<file path="src/rtl/pattern_det_pkg.sv">
// Shared types, default widths and helpers for the parametrised pattern detector.
package pattern_det_pkg;

  typedef enum logic [1:0] {
    StIdle = 2'd0,
    StScan = 2'd1,
    StHit  = 2'd2
  } state_e;

  localparam int unsigned DefDataW  = 8;
  localparam int unsigned DefMaxLen = 8;
  localparam int unsigned DefCntW   = 16;

  function automatic int unsigned clamp_len(input int unsigned len, input int unsigned max_len);
    return (len > max_len) ? max_len : len;
  endfunction

endpackage

</file>
<file path="src/rtl/pattern_det_history.sv">
// Symbol history shift register with fill counter and parallel compare against the pattern.
module pattern_det_history
  import pattern_det_pkg::*;
#(
  parameter int unsigned DATA_W  = DefDataW,
  parameter int unsigned MAX_LEN = DefMaxLen
) (
  input  logic                              clk_i,
  input  logic                              rst_ni,
  input  logic                              clear_i,
  input  logic                              shift_i,
  input  logic                              flush_i,
  input  logic [DATA_W-1:0]                 data_i,
  input  logic [MAX_LEN-1:0][DATA_W-1:0]    pat_i,
  input  logic [$clog2(MAX_LEN+1)-1:0]      len_i,
  output logic                              match_o
);

  localparam int unsigned LEN_W = $clog2(MAX_LEN + 1);
  localparam int unsigned IDX_W = $clog2(MAX_LEN);

  // Entry 0 is the most recently accepted symbol.
  logic [MAX_LEN-1:0][DATA_W-1:0] hist_q, hist_d;
  logic [LEN_W-1:0]               fill_q, fill_d, fill_nx;
  logic [IDX_W-1:0]               pat_idx;
  logic                           match;

  always_comb begin
    hist_d  = hist_q;
    fill_nx = fill_q;
    pat_idx = '0;
    if (shift_i) begin
      hist_d = {hist_q[MAX_LEN-2:0], data_i};
      if (32'(fill_q) < MAX_LEN) fill_nx = fill_q + 1'b1;
    end

    // Newest symbol lines up with the last pattern slot, older ones walk backwards.
    match = 1'b0;
    if (shift_i && (len_i != '0) && (fill_nx >= len_i)) begin
      match = 1'b1;
      for (int unsigned j = 0; j < MAX_LEN; j++) begin
        pat_idx = IDX_W'(len_i - LEN_W'(j) - 1'b1);
        if ((j < 32'(len_i)) && (hist_d[IDX_W'(j)] != pat_i[pat_idx])) match = 1'b0;
      end
    end

    fill_d = fill_nx;
    if (clear_i || (flush_i && match)) fill_d = '0;
  end

  always_ff @(posedge clk_i or negedge rst_ni) begin
    if (!rst_ni) begin
      hist_q <= '0;
      fill_q <= '0;
    end else begin
      hist_q <= hist_d;
      fill_q <= fill_d;
    end
  end

  assign match_o = match;

endmodule

</file>
<file path="src/rtl/pattern_detector_param.sv">
// Programmable stream pattern detector: FSM, pattern RAM, match counter and ack handshake.
module pattern_detector_param
  import pattern_det_pkg::*;
#(
  parameter int unsigned DATA_W  = DefDataW,
  parameter int unsigned MAX_LEN = DefMaxLen,
  parameter int unsigned LEN_W   = $clog2(MAX_LEN + 1),
  parameter int unsigned CNT_W   = DefCntW,
  parameter bit          OVERLAP = 1'b1
) (
  input  logic                       clk,
  input  logic                       reset_sync,
  input  logic                       enable,
  input  logic                       cfg_we,
  input  logic [$clog2(MAX_LEN)-1:0] cfg_idx,
  input  logic [DATA_W-1:0]          cfg_byte,
  input  logic [LEN_W-1:0]           cfg_len,
  input  logic                       data_valid,
  input  logic [DATA_W-1:0]          data,
  input  logic                       ack,
  output logic                       found_pattern,
  output logic [CNT_W-1:0]           match_count,
  output logic                       pend_hit
);

  state_e                         state_q, state_d;
  logic [LEN_W-1:0]               len_q, len_d;
  logic [MAX_LEN-1:0][DATA_W-1:0] pat_q, pat_d;
  logic                           found_q, found_d;
  logic                           pend_q, pend_d;
  logic [CNT_W-1:0]               cnt_q, cnt_d, cnt_inc;
  logic                           scan_on, hist_clear, match_next;

  assign scan_on = enable && (state_q != StIdle);
  assign cnt_inc = (&cnt_q) ? cnt_q : cnt_q + 1'b1;

  pattern_det_history #(
    .DATA_W  (DATA_W),
    .MAX_LEN (MAX_LEN)
  ) u_history (
    .clk_i   (clk),
    .rst_ni  (reset_sync),
    .clear_i (hist_clear),
    .shift_i (scan_on && data_valid),
    .flush_i (OVERLAP == 1'b0),
    .data_i  (data),
    .pat_i   (pat_q),
    .len_i   (len_q),
    .match_o (match_next)
  );

  always_comb begin
    state_d    = state_q;
    len_d      = len_q;
    pat_d      = pat_q;
    found_d    = found_q;
    pend_d     = pend_q;
    cnt_d      = cnt_q;
    hist_clear = 1'b0;

    unique case (state_q)
      StIdle: begin
        if (enable) begin
          len_d      = LEN_W'(clamp_len(32'(cfg_len), MAX_LEN));
          hist_clear = 1'b1;
          cnt_d      = '0;
          state_d    = StScan;
        end else if (cfg_we && (32'(cfg_idx) < MAX_LEN)) begin
          pat_d[cfg_idx] = cfg_byte;
        end
      end
      StScan: begin
        if (match_next) begin
          found_d = 1'b1;
          cnt_d   = cnt_inc;
          state_d = StHit;
        end
      end
      StHit: begin
        if (match_next) cnt_d = cnt_inc;
        // HIT with found low is the one-cycle gap before a pending match is re-raised.
        if (!found_q) begin
          found_d = 1'b1;
          if (match_next) pend_d = 1'b1;
        end else if (ack) begin
          found_d = 1'b0;
          pend_d  = 1'b0;
          if (!(pend_q || match_next)) state_d = StScan;
        end else if (match_next) begin
          pend_d = 1'b1;
        end
      end
      default: state_d = StIdle;
    endcase

    if (!enable && (state_q != StIdle)) begin
      state_d = StIdle;
      found_d = 1'b0;
      pend_d  = 1'b0;
    end
  end

  always_ff @(posedge clk or negedge reset_sync) begin
    if (!reset_sync) begin
      state_q <= StIdle;
      len_q   <= '0;
      pat_q   <= '0;
      found_q <= 1'b0;
      pend_q  <= 1'b0;
      cnt_q   <= '0;
    end else begin
      state_q <= state_d;
      len_q   <= len_d;
      pat_q   <= pat_d;
      found_q <= found_d;
      pend_q  <= pend_d;
      cnt_q   <= cnt_d;
    end
  end

  assign found_pattern = found_q;
  assign match_count   = cnt_q;
  assign pend_hit      = pend_q;

endmodule

</file>
<file path="config.mk">
export PLATFORM = ihp-sg13g2
export DESIGN_NAME = pattern_detector_param
export DESIGN_NICKNAME = d
export VERILOG_FILES = /design/src/rtl/pattern_det_pkg.sv /design/src/rtl/pattern_det_history.sv /design/src/rtl/pattern_detector_param.sv
export SDC_FILE = /design/constraint.sdc
export NUM_CORES = 1
export LEC_CHECK = 0
export ABC_AREA = 0
export BUFFER_PORTS_ARGS = -buffer_cell sg13g2_buf_2
export CORE_MARGIN = 35
export CORE_UTILIZATION = 40
export DETAILED_ROUTE_END_ITERATION = 10
export GPL_TIMING_DRIVEN = 0
export PLACE_DENSITY = 0.6
export SYNTH_ARGS = -nofsm -noshare
export SYNTH_HDL_FRONTEND = slang
export SYNTH_HIERARCHICAL = 1
export SYNTH_SLANG_ARGS = --single-unit
</file>
<file path="constraint.sdc">
create_clock -name clk -period 2.7 [get_ports clk]
set_clock_uncertainty 0.05 [all_clocks]
set_input_delay 0.54 -clock clk [delete_from_list [all_inputs] [get_ports clk]]
set_output_delay 0.54 -clock clk [all_outputs]
set_load 0.005 [all_outputs]
</file>
; ---- Word-level counts from Yosys, hierarchy flattened
; Index checks and enable logic that the tools add are counted.
[word_totals]
regBits = 156
in_bits = 29
elab_cells = 163
[op_classes]
eq_ne = 18
magnitude_cmp = 21
add_sub_neg = 16
muxes = 56
n_reduce_logical = 29
bitwise_logic = 1
[ops]
columns = cell, count
row1 = binary-select mux 8 bit (select 3 bit), 8
row2 = 2-to-1 mux 8 bit, 9
row3 = bitwise mux 64 bit, 1
row4 = 2-to-1 mux 64 bit, 1
row5 = inequality test 8 bit, 8
row6 = 2-to-1 mux 16 bit, 3
row7 = "less-than comparator 3 x 4 -> 1 bit, second input constant", 9
row8 = one-hot mux 16 bit (2 select lines), 1
row9 = demux 8 bit (select 3 bit), 1
row10 = "subtractor 3 x 1 -> 3 bit, second input constant", 8
row11 = 2-to-1 mux 1 bit, 20
row12 = "adder 16 x 1 -> 16 bit, second input constant", 1
row13 = "less-than comparator 3 x 4 -> 1 bit, first input constant", 4
row14 = 2-to-1 mux 4 bit, 4
row15 = AND reduction 16 bit, 1
row16 = "inequality test 3 bit, second input constant", 5
row17 = logical AND 1 bit, 14
row18 = 2-to-1 mux 2 bit, 6
row19 = "subtractor 3 bit, second input constant", 4
row20 = "less-than comparator 1 x 4 -> 1 bit, first input constant", 2
row21 = "less-than comparator 2 x 4 -> 1 bit, first input constant", 2
row22 = one-hot mux 2 bit (3 select lines), 1
row23 = nonzero test 2 bit, 3
row24 = "subtractor 3 x 2 -> 3 bit, second input constant", 2
row25 = other kinds (21), 23

; ---- Logic depth before layout (Yosys ltp)
; Gate-level depths: netlist of the first run.
[logic_depth]
ltp_word = 21
mapped_depth = 20
depth_no_buf = 15

; ---- Hierarchy
; Netlist of the first run, hierarchy kept.
[modules_own_cells]
columns = mod, cells_per_inst, area_per_inst_um2, n_inst, seq_area_each_um2
row1 = pattern_det_history, 573, 11521.0, 1, 3331.2
row2 = pattern_detector_param, 303, 6979.8, 1, 4311.0

; ---- Worst setup path after synthesis of the first run
; OpenSTA, ideal clock, no wires.
[synth_path]
path_kind = register to register
startpoint = register state_q[0]
endpoint = register cnt_q[13], in the netlist match_count[13]
setup_time_ps = 125
n_path_buf = 7
synth_period_minus_slack_ps = 2931
arrival_ps = 2756
slack_ps = -231
stages_incl_launch_ff = 19
path_cell_list = dfrbpq_1 > buf_16 > or2_1 > buf_1 > and3_1 > buf_8 > buf_4 > buf_4 > buf_2 > mux2_1 > xnor2_1 > nor4_1 > a22oi_1 > nor4_1 > and4_1 > buf_1 > nand4_1 > a221oi_1 > a21oi_1
[synth_lines]
columns = item, line
row1 = start: declaration, pattern_detector_param.sv:26  ; state_e state_q, state_d;
row2 = start signal: assignment, pattern_detector_param.sv:105  ; state_q <= StIdle;
row3 = start signal: assignment, pattern_detector_param.sv:112  ; state_q <= state_d;
row4 = end signal: assignment, pattern_detector_param.sv:117  ; cnt_q <= cnt_d;
row5 = end: declaration, pattern_detector_param.sv:31  ; logic [CNT_W-1:0] cnt_q, cnt_d, cnt_inc;

==> run summary, run 1 <==
The share of layout cells above drive strength 1 came out at 21.3%. The required time of the critical path came out at 2.90 ns. The number of failing hold endpoints at the final stage came out at 0.

The H-tree was split into 5 levels. VDD sags by at most 11.3 mV. The routed length on Metal2 is 21500 microns.

The sequential cell area fraction in the yosys report came out at 41.3%. After detailed routing, the number of remaining DRC violations is 0. The total via count in the routed design is 7809.

The count of synthesis-stage warnings from yosys is 4. The number of nets in the finished design is 1129. The setup violation total in the final timing report came out at 16. The tool flagged a number of max-cap violations equal to 0. The tap cell instance count is 0.

For the worst setup path, the data arrival time is 3.07 ns. The number of global-route vias before repair is 8289. The number of clock buffers added by TritonCTS is 49. Clock tree synthesis selected as its root buffer the cell buf_8. STA classifies the critical path endpoint as a flop. The synthesis-stage register bit count is 156. STA classifies the critical path startpoint as a flop.

The number of max-fanout violations in the final report came to 1. The headroom to the max-slew limit came out at 74.7%. The number of routed nets with antenna violations is 0. For this run, the total global-route usage over all layers was measured as 7.03%.

The final max-slew violation count came out at 0. The top-level port count came out at 47. The total grt overflow came out at 0. The placeable core region is 45400 sq um. The first global-routing pass estimated 64200 microns of wire. The analysis attributes to cell leakage a power of 1630 nW. The total half-perimeter wirelength after legalization and detailed placement came out at 33600 microns.

The number of iterations in the first detailed-routing pass is 4. The distinct cell type count after synthesis came out at 38. The total clock sinks is 156. The weighted congestion reported at the end of routability-driven placement is 0.521. A synthesized cell averages 21.1 sq um. The final design area excluding fillers came out at 22300 sq um. Yosys attributes the largest share of cell area to dfrbpq_1 (41%), mux2_1 (18%), mux4_1 (11%), xnor2_1 (4.2%), a21oi_1 (1.9%). The type of the worst setup path is flop to flop. The Metal3 wire length is 21300 microns.

The violation count after the first detailed-routing iteration is 385. Once layout is complete, the utilization of the core stands at 49.0%. Dividing the detail-routed via count by the number of cells gives 7.09. The clock slew seen by the registers of the worst setup and hold paths came out at 0.03 ns.

Wire segments on Metal4 add up to 1320 microns in the final route. The measured slew at the worst slew-check pin came out at 0.634 ns. Once the floorplan was initialized, standard cells occupied 40.7% of the core. The checks that failed: max-fanout violations, negative setup slack.

The TritonCTS clock tree is done. The die boundary height came out at 285 microns. The final period demand of the worst path came out at 2.87 ns. The average detailed-routed wire length per instance is 40.0 microns.

The maximum net fanout on the critical path came out at 8. In this run the horizontal extent of the chip is 285 microns. Timing analysis after detailed placement gives a worst setup slack of -1.95 ns. The flow ran to the end, but the final reports show violations. The initial antenna violation count came out at 0.

The synthesized net count came out at 905. The total wirelength of the detailed-routed design is 44100 microns. The ratio of total power to cell area is 406 nW/um^2.

The final antenna diode count came out at 0. The top achievable clock speed came out at 348 MHz. In the post-route analysis, the smallest setup slack over all paths is -0.173 ns.

The placement row count came out at 56. The fraction of synthesized cell area taken by the top area cell type is 41.3%. The placement-stage cell area came out at 19500 sq um. The share of the clock period used by the worst path is 106%. Setup repair after global routing could not meet its margin everywhere. The number of buffers inserted by hold repair at cts came out at 0.

The die covers 81300 sq um. The clock latency of the later-clocked register in the worst-skew pair is 0.38 ns. The largest net degree at the start of global routing came out at 17.

The number of instances in the synthesized netlist came out at 876. The worst-case clock buffer depth came out at 3. The type of the tightest min-delay check is flop to flop. Summed over all instances, the cell type with the most area after synthesis is dfrbpq_1. The mapped netlist covers 18500 sq um.

The count of buffers from port buffering came out at 46. The layout overhead on the synthesized area is 20.3%.
placed cells by master (no fill, tap or decap), drive strengths merged, types with 11 or more instances in the layout:
cell type,netlist,layout
buf,61,283
mux2,194,194
dfrbpq,156,156
xnor2,54,54
mux4,53,53
a21oi,39,39
o21ai,33,33
nand2,31,31
inv,27,31
nor2b,24,24
nand3,21,21
nand4,20,20
nor2,18,18
a22oi,17,17
and2,15,15
nand2b,15,15
xor2,13,13
or2,12,12
a221oi,12,12
nor3,12,12
a21o,11,11
synth_stat cells:
| master | count |
|---|---|
| xor2_1 | 13 |
| a22oi_1 | 17 |
| nor2_2 | 2 |
| nor3_1 | 8 |
| o21ai_1 | 33 |
| and3_1 | 6 |
| xnor2_1 | 54 |
| nand2_1 | 31 |
| nor2_1 | 16 |
| inv_2 | 2 |
| and4_1 | 5 |
| mux2_2 | 12 |
| buf_1 | 15 |
| nand4_1 | 20 |
| buf_2 | 17 |
| nand3_1 | 21 |
| nor4_2 | 2 |
| a21o_1 | 11 |
| nand2b_1 | 15 |
| and2_1 | 15 |
| a21oi_1 | 39 |
| buf_4 | 9 |
| tielo | 1 |
| or3_1 | 6 |
| mux2_1 | 182 |
| dfrbpq_1 | 156 |
| nand3b_1 | 7 |
| inv_1 | 25 |
| nor3_2 | 4 |
| nor4_1 | 8 |
| a221oi_1 | 12 |
| or4_1 | 2 |
| nor2b_1 | 24 |
| buf_8 | 13 |
| mux4_1 | 53 |
| or4_2 | 1 |
| buf_16 | 7 |
| or2_1 | 12 |
cells by family (layout without fill, tap and decap cells):
kind of cell,count (synthesis),after routing,share of synthesized area (%)
muxes,247,247,30.1
and+or+nand+nor,205,205,10.8
DFF,156,156,41.3
other,1,1,0.0392
AOI/OAI and AO/OA,112,112,6.22
buffers and inverters,88,314,6.32
xor gates and xnor gates,67,67,5.26
sequential cells by signal, indices dropped and copies added, names as in the netlist:
signal and count:
pend_hit 1, len_q 4, state_q 2, found_pattern 1, pat_q 64, u_history/fill_q 4
u_history/hist_q 64, match_count 16
worst max-delay path, cell delays in order (launching register included):
cell and delay [ns]:
dfrbpq_2 0.19, buf_8 0.07, or2_1 0.09, and3_2 0.19, buf_16 0.09, buf_16 0.07
buf_16 0.07, buf_16 0.07, buf_16 0.07, buf_1 0.07, mux2_1 0.20, xnor2_1 0.13
nor4_2 0.18, a21o_1 0.14, o21ai_1 0.11, nor4_2 0.17, buf_8 0.12, and4_2 0.20
buf_8 0.09, nand4_1 0.12, a221oi_1 0.18, a21oi_1 0.06
worst paths after layout:
kind / end / slack (ns) / cells past startpoint / start
hold / removal: len_q[1]$_DFFE_PN0P_ / 0.24 / 2 / len_q[1]$_DFFE_PN0P_
min in group asynchronous: pat_q[61]$_DFFE_PN0P_ / 0.74 / 3 / reset_sync
setup reg to reg: match_count[13]$_DFFE_PN0P_ / -0.17 / 21 / state_q[0]$_DFFE_PN0P_
setup / recovery: match_count[13]$_DFFE_PN0P_ / -0.17 / 21 / state_q[0]$_DFFE_PN0P_
hold reg to reg: len_q[1]$_DFFE_PN0P_ / 0.24 / 2 / len_q[1]$_DFFE_PN0P_
max in group asynchronous: u_history/hist_q[27]$_DFF_PN0_ / 1.04 / 6 / reset_sync
cell type report:
type | count | area (sq um)
fillers | 2540 | 23200
multi-input cells | 631 | 9780
flip-flops and latches | 156 | 7650
repair buffers | 179 | 2080
clock buffers | 49 | 1500
plain buffers | 55 | 1060
inverters | 27 | 154
clock inverters | 4 | 21.8
tie cells | 1 | 7.26
routing by layer:
metal / vias up / global-route usage [%] / part of all wire, %
Metal5: - / 0 / 0.029
Metal4: 2 / 0.0575 / 3.0
Metal3: 176 / 12.3 / 48
Metal2: 3763 / 16.1 / 49
Metal1: 3868 / - / -
what timing repair did:
action,in CTS,in global routing
setup endpoints to repair,28,20
setup buffers,43,15
endpoints found under the hold margin,0,0
resized for setup,134,16
pin swaps,36,31
report_power, final:
part,internal [mW],switching [mW],total [mW]
registers,3.91,0.272,4.18
logic,1.22,1.06,2.28
clock network,1.76,0.818,2.58
through the flow:
step / hold WS (ns) / TNS, ns / total power [mW] / instances
finish: 0.245 / -1.60 / 9.04 / 1102
global route: 0.271 / -4.86 / 9.37 / 1102
CTS: 0.243 / -1.31 / 9.03 / 1088
detailed placement: 0.233 / -35.86 / 6.32 / 998
global placement: 0.231 / -27.40 / 6.28 / 922
floorplan: 0.215 / 0 / 5.68 / 876
(Power assumes the default switching activity.)
==> inputs of run 2 (changes only) <==
--- a/config.mk
+++ b/config.mk
@@ -7,6 +7,7 @@
 export LEC_CHECK = 0
 export ABC_AREA = 0
 export BUFFER_PORTS_ARGS = -buffer_cell sg13g2_buf_2
+export CORE_ASPECT_RATIO = 0.7
 export CORE_MARGIN = 35
 export CORE_UTILIZATION = 40
 export DETAILED_ROUTE_END_ITERATION = 10
==> run summary, run 2 (synthesized netlist as in run 1, its figures left out) <==
The run finished, with violations left. The checks that failed: max-fanout violations, negative setup slack. The final antenna diode count is 0 (unchanged).

The utilization of the core after routing came out at 49.3% (+0.34 points). The clock latency of the later-clocked register in the worst-skew pair came out at 0.38 ns (about the same). The number of global-route vias before repair is 8313 (+0.29%). The die boundary height is 250 microns (-12%). The worst hold slack is 0.243 ns (-0.00198 ns). The detail-routed via count per cell came to 7.18 (+1.4%). The area of the die is 81700 sq um (+0.59%).

The number of placed instances, taps included is 997 (-0.10%). The number of iterations in the first detailed-routing pass is 5 (+1). The DRC violation count after routing came out at 0 (unchanged). The clock buffer count from CTS is 49 (unchanged).

The placement row count came out at 46 (-18%). The share of the clock period used by the worst path is 112% (+5.9 points). The count of buffers from port buffering is 46 (unchanged). The ratio of total power to cell area came out at 412 nW/um^2 (+1.5%). The total negative setup slack came out at -3.64 ns (-2.04 ns). The measured slew at the worst slew-check pin came out at 0.682 ns (+0.0475 ns).

The top cell types in the final layout, fill and taps aside, are mux2_1 (174), dfrbpq_1 (153), buf_1 (84). The clock slew seen by the registers of the worst setup and hold paths was 0.03 ns (about the same). The violation count after the first detailed-routing iteration is 566 (+47%). The weighted congestion reported at the end of routability-driven placement is 0.509 (-2.2%). The number of nets in the finished design is 1115 (-1.2%).

The tap cell instance count was 0 (unchanged). The total routing usage reported by global routing came out at 7.23% (+0.20 points). The worst setup path is captured at a flop. The tightest min-delay check is of the flop to flop type.

The starting density of the core is 41.4% (+0.70 points). The top-level port count came to 47 (unchanged). The number of max-fanout violations in the final report came out at 1 (unchanged). The setup violation total in the final timing report came out at 20 (+4).

The total via count in the routed design came out at 7815 (+0.077%). The total wirelength of the detailed-routed design came out at 46400 microns (+5.2%). The placeable core region came out at 44700 sq um (-1.7%). The final max-slew violation count is 0 (unchanged). The maximum net fanout on the critical path came to 8 (unchanged). The count of non-filler cells in the finished layout is 1088 (-1.3%).

The total grt overflow is 0 (unchanged). The worst-case clock buffer depth is 3 (unchanged). The number of failing hold endpoints at the final stage came out at 0 (unchanged). The max-capacitance violation count is 0 (unchanged).

The total clock sinks is 156 (unchanged). The worst path arrival time is 3.24 ns (+0.17 ns). The total half-perimeter wirelength after legalization and detailed placement is 36200 microns (+7.6%). The required time of the critical path is 2.90 ns (about the same). The final period demand of the worst path is 3.03 ns (+0.159 ns). The initial antenna violation count came to 0 (unchanged). The type of the worst setup path is flop to flop. Leaving out fill and tap cells, the most frequent cell in the layout is mux2_1. The number of routed nets with antenna violations came to 0 (unchanged).

The worst setup path is launched from a flop. The wire length of the first global-routing pass came to 65400 microns (+1.9%). The share of layout cells above drive strength 1 came out at 21.6% (+0.27 points). The largest net degree at the start of global routing came out at 17 (unchanged).

The x dimension of the die is 327 microns (+15%). The maximum level of the CTS H-tree is 5 (unchanged). The headroom to the max-slew limit is 72.8% (-1.9 points).

The average detailed-routed wire length per instance is 42.7 microns (+6.5%). The power after layout is 9.08 mW (+0.46%). The maximum vdd drop is 8.57 mV (-24%).

The cell sitting at the root of the clock tree is a buf_8. The top achievable clock speed is 330 MHz (-5.3%). The layout overhead on the synthesized area is 19.1%. Setup repair after global routing could not meet its margin everywhere. The final critical-path setup slack is -0.332 ns (-0.159 ns). The leakage power of the design came out at 1600 nW (-1.9%). TritonCTS built the clock tree.
-- run 2: final cells by class --
class,instances,area (sq um)
fillers,2445,22600
multi-input cells,631,9800
inverters,27,161
repair buffers,164,1820
clock buffers,49,1500
tie cells,1,7.26
flip-flops and latches,156,7650
plain buffers,56,1070
clock inverters,4,21.8
-- run 2: report_power, final --
group          total [mW]  switching (mW)  internal, mW
Clock                2.55           0.792          1.76
Sequential           4.19           0.282          3.91
Combinational        2.34            1.12          1.22
-- run 2: worst max-delay path: stages, from the launching register on --
cell and delay (ns):
dfrbpq_2 0.20, buf_16 0.09, buf_16 0.07, buf_4 0.11
buf_8 0.09, buf_4 0.12, buf_8 0.09, buf_4 0.10
nand2_1 0.04, nand3_1 0.10, a221oi_1 0.32, xor2_1 0.20
nand2_2 0.07, nor4_2 0.16, nor2_2 0.08, nor4_2 0.14
buf_2 0.15, and4_2 0.23, buf_8 0.10, nand4_1 0.12
a221oi_1 0.20, a21oi_1 0.07
-- run 2: metrics by stage --
step / instance area [sq um] / setup WS, ns
after floorplan: 18500 / 0.00248
after CTS: 21200 / -0.791
after detailed placement: 19500 / -2.23
after global placement: 18900 / -0.801
final: 22000 / -0.332
after global routing: 22000 / -0.459
-- run 2: final timing paths --
| kind | start | to | slack (ns) | cells past startpoint |
|---|---|---|---|---|
| setup reg to reg | len_q[0]$_DFFE_PN0P_ | match_count[13]$_DFFE_PN0P_ | -0.33 | 21 |
| hold reg to reg | len_q[1]$_DFFE_PN0P_ | len_q[1]$_DFFE_PN0P_ | 0.24 | 2 |
| min in group asynchronous | reset_sync | pat_q[42]$_DFFE_PN0P_ | 0.60 | 2 |
| max in group asynchronous | reset_sync | pat_q[1]$_DFFE_PN0P_ | 1.29 | 5 |
| setup / recovery | len_q[0]$_DFFE_PN0P_ | match_count[13]$_DFFE_PN0P_ | -0.33 | 21 |
| hold / removal | len_q[1]$_DFFE_PN0P_ | len_q[1]$_DFFE_PN0P_ | 0.24 | 2 |
-- run 2: what timing repair did --
action,CTS,global route
gates resized for setup,41,103
pin swaps,14,33
hold buffers,0,0
endpoints found under the setup margin,47,20
setup buffers,8,36
-- run 2: layer usage --
| layer | routed length, microns | up-vias | global-route usage (%) |
|---|---|---|---|
| Metal1 | - | 3840 | - |
| Metal4 | 1130 | 18 | 0 |
| Metal2 | 19500 | 3754 | 13.8 |
| Metal5 | 160 | - | 0 |
| Metal3 | 25600 | 203 | 14.9 |
==> inputs of run 3 (changes only) <==
--- a/config.mk
+++ b/config.mk
@@ -12,7 +12,7 @@
 export CORE_UTILIZATION = 40
 export DETAILED_ROUTE_END_ITERATION = 10
 export GPL_TIMING_DRIVEN = 0
-export PLACE_DENSITY = 0.6
+export PLACE_DENSITY_LB_ADDON = 0.12
 export SYNTH_ARGS = -nofsm -noshare
 export SYNTH_HDL_FRONTEND = slang
 export SYNTH_HIERARCHICAL = 1
==> run summary, run 3 (synthesized netlist as in run 1, its figures left out) <==
The maximum vdd drop is 9.58 mV (+12%). Relative to the synthesized area, the layout overhead comes to 20.7%. The number of nets in the finished design is 1122 (+0.63%).

The x dimension of the die came to 327 microns (unchanged). The total negative setup slack came out at -4.06 ns (-0.420 ns). The cell sitting at the root of the clock tree is a buf_8.

The starting density of the core came to 41.4% (unchanged). The type of element capturing the critical path is a flop. The maximum level of the CTS H-tree is 5 (unchanged). The total internal power is 6.90 mW (+0.18%).

The leakage power of the design was 1580 nW (-1.2%). The share of the clock period used by the worst path is 112% (-0.58 points). The violation count after the first detailed-routing iteration is 438 (-23%). The detail-routed via count per cell is 7.17 (-0.12%).

The placement-stage cell area was 19500 sq um (about the same). The start point of the critical path is len_q[0]$_DFFE_PN0P_. The number of iterations in the first detailed-routing pass is 5 (unchanged). The flow ran to the end, but the final reports show violations. The startpoint identified for the worst hold timing path is len_q[1]$_DFFE_PN0P_. The tap cell instance count is 0 (unchanged). The final antenna diode count is 0 (unchanged). The top achievable clock speed is 331 MHz (+0.52%). The average detailed-routed wire length per instance is 44.0 microns (+3.1%).

The sum of buffers and inverters on the critical path is 11 (+2). The clock slew seen by the registers of the worst setup and hold paths is 0.03 ns (about the same). The total half-perimeter wirelength after legalization and detailed placement is 37200 microns (+2.6%). The share of layout cells above drive strength 1 is 22.4% (+0.78 points). The clock latency of the later-clocked register in the worst-skew pair was 0.38 ns (about the same). The worst register-to-register path begins at len_q[0]$_DFFE_PN0P_.

TritonCTS built the clock tree. The total clock sinks is 156 (unchanged). The final critical-path setup slack came out at -0.317 ns (+0.0156 ns). The total via count in the routed design is 7856 (+0.52%). The number of buffers inserted by hold repair at cts came out at 0 (unchanged). The worst path arrival time was 3.23 ns (about the same).

The weighted congestion reported at the end of routability-driven placement is 0.509 (-0.12%). The final design area excluding fillers came out at 22300 sq um (+1.4%). The combinational cell fraction of total power came out at 25.9% (+0.2 points).

The maximum net fanout on the critical path is 8 (unchanged). The setup violation total in the final timing report is 19 (-5.0%). The top-level port count is 47 (unchanged). The clock network power share came out at 28.2% (about the same). The headroom to the max-slew limit came out at 74.8% (+2.0 points). The filler cell count in the final layout came to 2454 (+0.37%). The slowest cell on the critical path is mux4_1. The measured slew at the worst slew-check pin is 0.632 ns (-0.0492 ns). The worst-case clock buffer depth was 3 (unchanged). The largest net degree at the start of global routing is 17 (unchanged).

The total routing usage reported by global routing is 7.61% (+0.38 points). The die boundary height is 250 microns (unchanged). The setup slack at placement is -2.24 ns (-0.0154 ns). The initial antenna violation count is 0 (unchanged). The total area of sequential cells is 7650 sq um (unchanged). The delay of the slowest critical-path stage came out at 0.26 ns (-0.06 ns). The final reports fail on max-fanout violations, negative setup slack.

The DRC violation count after routing is 0 (unchanged). The wire length of the first global-routing pass is 68800 microns (+5.1%). The ratio of total power to cell area came to 408 nW/um^2 (-0.96%). The net switching share of the total power came out at 24.3% (+0.17 points). The count of buffers from port buffering came out at 46 (unchanged). Broken down by cell family, the worst path's largest delay share belongs to buffers and inverters. The required time of the critical path was 2.91 ns (about the same). Setup repair after global routing could not meet its margin everywhere.

The number of global-route vias before repair is 8585 (+3.3%). The critical path in this run is classified as flop to flop. The placement row count was 46 (unchanged). The number of failing hold endpoints at the final stage is 0 (unchanged). The total wirelength of the detailed-routed design came to 48200 microns (+3.8%).

The total grt overflow is 0 (unchanged). The total area of multi-input combinational cells is 9810 sq um (about the same). The area of the die is 81700 sq um (unchanged). STA classifies the critical path startpoint as a flop. The relative contribution of sequential cells to total power is 45.9% (-0.2 points).

Leaving out fill and tap cells, the most frequent cell in the layout is mux2_1. The clock buffer count from CTS came out at 49 (unchanged). The switching power total came out at 2.22 mW (+1.1%). The type of the tightest min-delay check is flop to flop. The final max-slew violation count is 0 (unchanged). The number of max-fanout violations in the final report is 1 (unchanged). The library cells used most frequently in the layout, excluding fill and tap cells, are mux2_1 (178), dfrbpq_1 (153), buf_1 (81).

The final period demand of the worst path is 3.02 ns (-0.0156 ns). The max-capacitance violation count is 0 (unchanged). The signal on the critical path passes through buf_16 > buf_16 > buf_8 > buf_8 > buf_4 > mux2_1 > mux4_1 > xor2_1 > nor4_2 > nand4_1 > or3_1 > nor4_2 > buf_2 > buf_2 > nand2_2 > a21o_1 > buf_8 > buf_16 > buf_16 > buf_8 > o21ai_1 > nand3_1. The placeable core region came out at 44700 sq um (unchanged). The worst hold slack is 0.238 ns (-0.00448 ns).

The power after layout came out at 9.12 mW (+0.41%). The number of routed nets with antenna violations came out at 0 (unchanged).
==> run 3: changes by cell type in the layout (fill, tap and decap cells not counted), moves of 3 or more <==
cell    delta
buf_1      -3
mux2_2     -4
mux2_1     +4
buf_8      +4
buf_2      +3
buf_16     +5
==> run 3: path summary, 6_finish.rpt <==
kind,cells after the start,slack [ns],end
min reg2reg,2,0.24,len_q[1]$_DFFE_PN0P_
min,2,0.24,len_q[1]$_DFFE_PN0P_
max reg2reg,22,-0.32,match_count[3]$_DFFE_PN0P_
max,22,-0.32,match_count[3]$_DFFE_PN0P_
min in group asynchronous,2,0.69,pat_q[48]$_DFFE_PN0P_
max in group asynchronous,6,0.78,pat_q[37]$_DFFE_PN0P_
==> run 3: layer usage <==
metal   global-route usage [%]  vias up  wire, microns
Metal5                  0.0665        -            132
Metal1                       -     3870              -
Metal4                  0.0104        6            854
Metal3                    15.5      159          26700
Metal2                    14.6     3821          20500
==> run 3: power by group through the flow <==
stage | Combinational [mW] | Sequential (mW) | Clock (mW)
2_1_floorplan | 1.59 | 4.10 | 0
3_3_place_gp | 2.13 | 4.22 | 0
3_5_place_dp | 2.18 | 4.20 | 0
4_1_cts | 2.26 | 4.18 | 2.59
5_1_grt | 2.50 | 4.24 | 2.71
6_report | 2.36 | 4.19 | 2.57
==> run 3: final cells by class <==
type | instances | share of cell area [%]
flip-flops and latches | 156 | 34.2
repair buffers | 171 | 9.41
plain buffers | 56 | 4.86
multi-input cells | 631 | 43.9
tie cells | 1 | 0.0325
inverters | 27 | 0.723
clock inverters | 4 | 0.0975
clock buffers | 49 | 6.73
==> run 3: repair_timing <==
action / 4_1_cts / 5_1_grt
setup endpoints to repair: 48 / 20
setup buffers: 39 / 17
pin swaps: 30 / 38
gates resized for setup: 113 / 63
==> run 3: through the flow <==
stage	std cells	util, %
global placement	922	42.4
detailed placement	996	43.6
global route	1095	50.0
CTS	1082	48.9
floorplan	876	-
finish	1095	50.0
==> run 3: worst register-to-register path, stage by stage (launching register included) <==
cell	delay, ns
dfrbpq_2	0.21
buf_16	0.09
buf_16	0.07
buf_8	0.09
buf_8	0.09
buf_4	0.13
mux2_1	0.20
mux4_1	0.26
xor2_1	0.16
nor4_2	0.12
nand4_1	0.18
or3_1	0.20
nor4_2	0.15
buf_2	0.14
buf_2	0.09
nand2_2	0.06
a21o_1	0.15
buf_8	0.10
buf_16	0.08
buf_16	0.07
buf_8	0.07
o21ai_1	0.08
nand3_1	0.07
